**config.mk**
```make
export PLATFORM = asap7
export DESIGN_NAME = alpha_frame_tx
export DESIGN_NICKNAME = d
export VERILOG_FILES = /design/src/rtl/alpha_frame_tx.sv
export SDC_FILE = /design/constraint.sdc
export NUM_CORES = 2
export LEC_CHECK = 0
export BUFFER_PORTS_ARGS = -buffer_cell BUFx2_ASAP7_75t_R
export CAP_MARGIN = 20
export CORE_MARGIN = 1
export CORE_UTILIZATION = 37
export CORNER = BC
export DETAILED_ROUTE_END_ITERATION = 8
export PLACE_DENSITY = 0.64
export SETUP_SLACK_MARGIN = 15.0
export SKIP_CTS_REPAIR_TIMING = 1
export SYNTH_ARGS = -nofsm -noshare
export SYNTH_HDL_FRONTEND = slang
export SYNTH_SLANG_ARGS = --single-unit
```
**constraint.sdc**
```tcl
# times in ps, capacitances in fF
create_clock -name clk -period 280 [get_ports clk]
set_clock_uncertainty 10 [all_clocks]
set_input_delay 28 -clock clk [delete_from_list [all_inputs] [get_ports clk]]
set_output_delay 28 -clock clk [all_outputs]
set_load 1 [all_outputs]
```
**src/rtl/alpha_frame_tx.sv**
```systemverilog
// alpha_frame_tx: ping-pong frame buffer feeding the case-4 detector core.
// One header beat (H_row + y), then A column beats with tlast on the last.
module alpha_frame_tx #(
  parameter int J         = 4,
  parameter int A         = 4,
  parameter int DATAWIDTH = 8,
  parameter int MIN_GAP   = 2
) (
  input  logic                   clk,
  input  logic                   rst_n,
  input  logic                   wr_en,
  input  logic [$clog2(J):0]     wr_j,
  input  logic [A*DATAWIDTH-1:0] wr_data,
  input  logic [J*64-1:0]        wr_H_row,
  input  logic [127:0]           wr_y,
  input  logic                   wr_commit,
  output logic                   wr_ready,
  output logic [J*64-1:0]        H_row,
  output logic                   H_row_tvalid,
  output logic [127:0]           y,
  output logic                   y_tvalid,
  output logic [J*DATAWIDTH-1:0] alpha_u_col,
  output logic                   alpha_u_col_tvalid,
  output logic                   alpha_u_col_tlast,
  input  logic                   alpha_u_col_tready,
  output logic                   busy,
  output logic                   overflow,
  output logic [15:0]            frame_cnt
);

  localparam int JW = $clog2(J) + 1;
  localparam int AW = (A > 1) ? $clog2(A) : 1;
  localparam int GW = (MIN_GAP > 1) ? $clog2(MIN_GAP) : 1;

  typedef enum logic [1:0] {IDLE, HDR, COL, GAP} state_t;

  state_t state_q, state_d;

  logic [DATAWIDTH-1:0] mem_q [2][J][A];
  logic [J*64-1:0]      hmem_q [2];
  logic [127:0]         ymem_q [2];

  logic [1:0]    full_q, full_d;
  logic          wb_q, wb_d;
  logic          rb_q, rb_d;
  logic [AW-1:0] a_q, a_d;
  logic [GW-1:0] g_q, g_d;
  logic [15:0]   cnt_q;
  logic          ovf_q;

  logic [J*64-1:0]        hdr_q;
  logic [127:0]           y_q;
  logic [J*DATAWIDTH-1:0] col_q, col_src;

  logic do_wr, do_cm, ld_hdr, ld_col, cnt_inc;
  logic [JW-2:0] wj;

  assign wr_ready = ~full_q[wb_q];
  assign wj       = wr_j[JW-2:0];
  assign do_wr    = wr_en & wr_ready & (wr_j < JW'(J));
  assign do_cm    = wr_commit & wr_ready;

  // Bank storage is deliberately left out of reset.
  always_ff @(posedge clk) begin
    if (do_wr) begin
      for (int a = 0; a < A; a++)
        mem_q[wb_q][wj][a] <= wr_data[a*DATAWIDTH +: DATAWIDTH];
    end
    if (do_cm) begin
      hmem_q[wb_q] <= wr_H_row;
      ymem_q[wb_q] <= wr_y;
    end
  end

  always_comb begin
    col_src = '0;
    for (int j = 0; j < J; j++)
      col_src[j*DATAWIDTH +: DATAWIDTH] = mem_q[rb_q][j][a_d];
  end

  always_comb begin
    state_d = state_q;
    full_d  = full_q;
    wb_d    = wb_q;
    rb_d    = rb_q;
    a_d     = a_q;
    g_d     = g_q;
    ld_hdr  = 1'b0;
    ld_col  = 1'b0;
    cnt_inc = 1'b0;
    if (do_cm) begin
      full_d[wb_q] = 1'b1;
      wb_d         = ~wb_q;
    end
    unique case (state_q)
      IDLE: begin
        if (full_q[rb_q]) begin
          state_d = HDR;
          ld_hdr  = 1'b1;
        end
      end
      HDR: begin
        state_d = COL;
        a_d     = '0;
        ld_col  = 1'b1;
      end
      COL: begin
        if (alpha_u_col_tready) begin
          if (a_q == AW'(A - 1)) begin
            full_d[rb_q] = 1'b0;
            rb_d         = ~rb_q;
            cnt_inc      = 1'b1;
            g_d          = '0;
            state_d      = (MIN_GAP == 0) ? IDLE : GAP;
          end else begin
            a_d    = a_q + AW'(1);
            ld_col = 1'b1;
          end
        end
      end
      GAP: begin
        if (g_q == GW'(MIN_GAP - 1)) state_d = IDLE;
        else g_d = g_q + GW'(1);
      end
      default: state_d = IDLE;
    endcase
  end

  always_ff @(posedge clk or negedge rst_n) begin
    if (!rst_n) begin
      state_q <= IDLE;
      full_q  <= '0;
      wb_q    <= 1'b0;
      rb_q    <= 1'b0;
      a_q     <= '0;
      g_q     <= '0;
      cnt_q   <= '0;
      ovf_q   <= 1'b0;
      hdr_q   <= '0;
      y_q     <= '0;
      col_q   <= '0;
    end else begin
      state_q <= state_d;
      full_q  <= full_d;
      wb_q    <= wb_d;
      rb_q    <= rb_d;
      a_q     <= a_d;
      g_q     <= g_d;
      if (cnt_inc) cnt_q <= cnt_q + 16'd1;
      if ((wr_en | wr_commit) & ~wr_ready) ovf_q <= 1'b1;
      if (ld_hdr) begin
        hdr_q <= hmem_q[rb_q];
        y_q   <= ymem_q[rb_q];
      end
      if (ld_col) col_q <= col_src;
    end
  end

  assign H_row              = hdr_q;
  assign y                  = y_q;
  assign H_row_tvalid       = (state_q == HDR);
  assign y_tvalid           = (state_q == HDR);
  assign alpha_u_col        = col_q;
  assign alpha_u_col_tvalid = (state_q == COL);
  assign alpha_u_col_tlast  = (state_q == COL) && (a_q == AW'(A - 1));
  assign busy               = (state_q != IDLE);
  assign overflow           = ovf_q;
  assign frame_cnt          = cnt_q;

endmodule

```
* Word level (Yosys, flattened, before mapping) *
Memory sizes are Yosys's and may differ from the RTL's. A register that Yosys moved wholly into a read port is not among the register bits.
Index checks and enable logic that the tools add are counted.

cells by class
  bitwise logic cells = 397
  reduce and logical (&&, ||, !) cells = 12
  equal/unequal tests = 8
  multiplexer cells = 443
  order comparisons = 8
  add/sub/neg operators = 3

operators with widths
  kind                                                                     number
  128-bit 2-to-1 mux                                                       4
  1-bit 2-to-1 mux                                                         403
  1-bit bitwise OR                                                         385
  32-bit demux with 2-bit select                                           4
  8-bit 2-to-1 mux                                                         9
  8-bit binary-select mux with 2-bit select                                4
  32-bit 2-to-1 mux                                                        1
  24-bit 2-to-1 mux                                                        1
  2-bit 2-to-1 mux                                                         10
  16-bit by 1-bit adder with 16-bit output, second input constant          1
  16-bit 2-to-1 mux                                                        1
  2-bit one-hot mux with 4 select lines                                    1
  2-bit == test, second input constant                                     3
  3-bit >= comparator, second input constant                               2
  2-bit NOT with 3-bit output                                              2
  3-bit AND reduction                                                      2
  1-bit AND                                                                4
  1-bit logical AND                                                        4
  1-bit by 2-bit < comparator with 1-bit output, second input constant     2
  2-bit by 1-bit inequality test with 1-bit output, second input constant  2
  2-bit inequality test, second input constant                             2
  1-bit one-hot mux with 2 select lines                                    2
  2-bit one-hot mux with 2 select lines                                    1
  4-bit AND reduction                                                      1
  14 further kinds                                                         20

word-level totals
  bits in registers = 58
  bits in writable memories = 1024
  memories = 3

memory list
  name    depth  width  rd ports  clocked after Yosys merged registers in  write ports  line  text
  hmem_q  2      256    1         1                                        1            40    logic [J*64-1:0] hmem_q [2];
  mem_q   2      128    1         0                                        1            39    logic [DATAWIDTH-1:0] mem_q [2][J][A];
  ymem_q  2      128    1         1                                        1            41    logic [127:0] ymem_q [2];

* Logic depth before layout (Yosys ltp) *
  word-level depth = 10
  gate-level depth with buffers = 8
  depth with buffers taken out = 5

* Least setup slack after synthesis *
OpenSTA, ideal clock, no wires.

  path type = register -> register
  start = register a_q[0]
  end = register cnt_q[15], in the netlist frame_cnt[15]
  path slack = 60.5 ps
  setup time = 15.2 ps
  arrival time = 194.3 ps
  cell stages (with the launch flop) = 7
  cell sequence = DFFASRHQNx1 BUFx6f OR3x1 OR3x2 OR5x1 OR5x1 XNOR2x1

on the way
  longest elaborated chain between the ends = 4

RTL lines
  item                      line  text
  start: declaration        46    logic [AW-1:0] a_q, a_d;
  start signal: assignment  135   a_q <= '0;
  start signal: assignment  147   a_q <= a_d;
  2-bit == test             109   if (a_q == AW'(A - 1)) begin
  1-bit 2-to-1 mux          109
  1-bit 2-to-1 mux          108   if (alpha_u_col_tready) begin
  1-bit 2-to-1 mux          95    unique case (state_q)
  end signal: assignment    149   if (cnt_inc) cnt_q <= cnt_q + 16'd1;
  end: declaration          48    logic [15:0] cnt_q;

No other way between the ends.
A chain may end at the register's enable or synchronous reset.

* Final worst setup path *
  start = register rb_q
  end = register y_q[108], in the netlist y[108] (read register of ymem_q)

on the way
  longest elaborated chain between the ends = 4

RTL lines
  item                                                 line  text
  start: declaration                                   45    logic rb_q, rb_d;
  start signal: assignment                             146   rb_q <= rb_d;
  1-bit 2-to-1 mux (implied by the code) (2 in a row)  97    if (full_q[rb_q]) begin
  1-bit 2-to-1 mux                                     97
  1-bit 2-to-1 mux                                     95
  end: declaration                                     52    logic [127:0] y_q;

Parallel ways exist; a longest one is shown, timed or not. The select of a mux whose other input is x is not followed.

==> summary.txt <==
STA
  – Crit path time final: 289 ps
  – Tightest Pin Transition: 204 ps
  – Worst Slack Setup Final: -9.25 ps
  – WHS: -36.9 ps
  – Unrepaired setup endpoints after global routing: yes
  – Fin. Hold Viols: 436
  – Fmax: 3460 MHz
  – Setup Viol. Count Final: 16
  – Fin. max-slew vios: 0
  – Period utilisation layout: 103%
  – Relative slew slack: 36.3%

Floorplanning
  – Cell row count: 180
  – Core Area: 0.00238 sq mm
  – Die ar.: 0.00259 sq mm
  – Die height: 50.9 um
  – Die width: 50.9 um
  – Initial cell density of the core: 37.3%
  – I/O pins: 863

Critical path
  – Crit end category: flip-flop
  – Worst R2R Start: rb_q
  – R2r endpoint: y[108]
  – Crit Path Max Fanout: 75
  – Worst EP required: 334 ps
  – Type of origin of the critical path: flip-flop
  – FF-to-FF setup slack: -9 ps
  – Worst Path Class, Setup: flip-flop to flip-flop
  – Critical path data arrival time: 343 ps
  – Reg2Reg Depth: 6

Routing
  – Residual DRC: 0
  – DRT Wirelength: 24.8 mm
  – Iteration-0 DRC count of the detailed router: 1572
  – Wire per inst: 2.54 um
  – Drt pass-1 iters: 5
  – Via/cell ratio: 7.13
  – Via count: 69649
  – Post-route ant nets: 0

Pwr
  – Leak: 663 nW
  – Max IR drop VDD: 17.6 mV
  – Power Density: 36100 mW/mm^2
  – Tot Pwr: 0.0412 W

Synth
  – Mapped Area: 885 sq um
  – Top cell type's share of synthesized area: 33.7%
  – Avg Cell Area, Syn: 0.137 sq um
  – Cell variety after synth: 31
  – Leading area contributor after synthesis: DFFHQNx1
  – Ranking of synthesized cells by area: DFFHQNx1 (34%), DFFASRHQNx1 (19%), AO21x1 (14%)
  – FF+latch count, synth: 1466
  – Synth warn: 1
  – Post-synthesis sequential area ratio: 52.7%
  – Syn Inst Count: 6479

GRT
  – Global Route Usage Sum: 10.2%
  – M4 Use GR: 3.51%
  – Largest net degree at the start of global routing: 116
  – GR Layer Usage M2: 23.3%
  – Gr busiest metal: M2
  – Vias in the first global route: 53975
  – Global-route wire length before repair: 33.2 mm
  – Total grt overflow: 0
  – M3 Usage GRT: 20.0%

Clock tree
  – Clock-pin slew on the worst setup and hold paths: 13 ps
  – CTS sink count: 1466
  – CTS tree: built
  – H-tree depth: 3
  – CTS buffer count: 78
  – Max Root-Sink Buffers: 3
  – CTS root buf: BUFx16f
  – Clock network latency to the later pin of the worst-skew pair: 83 ps

Hold path
  – Hold Path End: mem_q[1][116]
  – Worst Hold Path Cells: 2
  – HP Class: primary input to flip-flop
  – Hold Crit Start: wr_data[12]

Final layout
  – Non-Filler Instances: 9766
  – Final core utilization: 48.0%
  – Antenna Diode Count: 0
  – Highest-count cells in the layout ignoring fill and taps: BUFx2 (2505), AO21x1 (1412), DFFHQNx1 (1024)
  – Area grow syn2layout: 28.8%
  – Fin nets: 9673
  – Commonest non-fill, non-tap cell in the layout: BUFx2
  – Share of cells above drive strength 1: 41.9%
  – Fillers: 10990

Placed design
  – Dpl cells: 7975
  – IO Port Bufs: 862
  – HPWL Detailed: 16.2 mm
  – Final Wtd Congestion: 0.580
  – Setup WS pre-CTS: 17.3 ps

Flow run
  – Max-cap violations: 0

Status
  – Run status: complete, but fails checks
  – Failing checks: negative hold slack, negative setup slack
-- metrics by stage --
stage | instance area, sq um | TNS [ps]
floorplan | 905 | 0
global placement | 973 | 0
detailed placement | 973 | 0
CTS | 1020 | -23.7
global route | 1140 | -0.969
finish | 1140 | -39.7
-- cells in the mapped netlist, drive strengths merged --
library cell / count
AO31: 1
OR5: 4
OA211: 480
OR4: 38
AOI22: 34
TIEHI: 1
INV: 827
NAND3: 1
AOI221: 33
AND4: 67
AND3: 15
NOR3: 1
OA21: 33
AO21: 1413
BUF: 479
NAND2: 453
OR3: 10
AND2: 457
AOI21: 2
NOR2: 645
OAI21: 3
OAI22: 1
DFFHQN: 1024
DFFASRHQN: 442
XNOR2: 15
-- worst max-delay path, stage by stage, from the launching register on --
cell         delay [ps]
DFFASRHQNx1          53
INVx3                13
BUFx3                23
BUFx16f              30
NAND2x2              32
OA211x2              22
AO21x1               13
-- power breakdown --
group	total, W	switching (W)	leakage (nW)	internal, W
combinational	0.0173	0.00842	413	0.00885
sequential	0.0167	0.00209	207	0.0146
clock	0.00722	0.00301	42.6	0.00421
-- kinds of logic after synthesis --
kind of cell           after synthesis  share of synthesized area (%)
flip-flops                        1466                           52.7
AND/OR/NAND/NOR                   1691                           16.9
XOR/XNOR                            15                          0.277
other                                1                        0.00494
buffers and inverters             1306                           8.05
AO/OA/AOI/OAI                     2000                           22.1
-- worst max path at each step --
| stage | to | cells past startpoint | from | slack (ps) |
|---|---|---|---|---|
| 6_report | y[108] | 6 | rb_q | -9 |
| 3_3_place_gp | H_row[183] | 7 | rb_q | 19 |
| 2_1_floorplan | frame_cnt[15] | 6 | a_q[0] | 61 |
| 5_1_grt | y[108] | 6 | rb_q | -1 |
| 4_1_cts | y_tvalid | 5 | state_q[0] | -12 |
| 3_5_place_dp | H_row[211] | 7 | rb_q | 17 |
-- layer usage --
metal,vias to the layer above,wire [um]
M4,778,2860
M5,2,1080
M3,4747,12100
M7,-,0
M1,26120,-
M6,0,0
M2,38002,8760
-- state kept, by name, indices dropped and copies added, names as in the netlist --
signal	count
wb_q	1
rb_q	1
frame_cnt	16
mem_q	256
g_q	1
state_q	2
hmem_q	512
overflow	1
full_q	2
a_q	2
ymem_q	256
y	128
alpha_u_col	32
H_row	256
-- final cells by class --
type                            instances  area (sq um)  area share [%]
Tie cell                              442          19.3            1.70
Clock buffer                          116          38.8            3.40
Multi-Input combinational cell       3707           350            30.7
Timing Repair Buffer                 2727           211            18.5
Clock inverter                         30          4.90           0.430
Inverter                              827          36.2            3.18
Sequential cell                      1466           466            40.9
Tap cell                              451          13.2            1.15
Note: power is estimated with default switching activity, not from simulation.
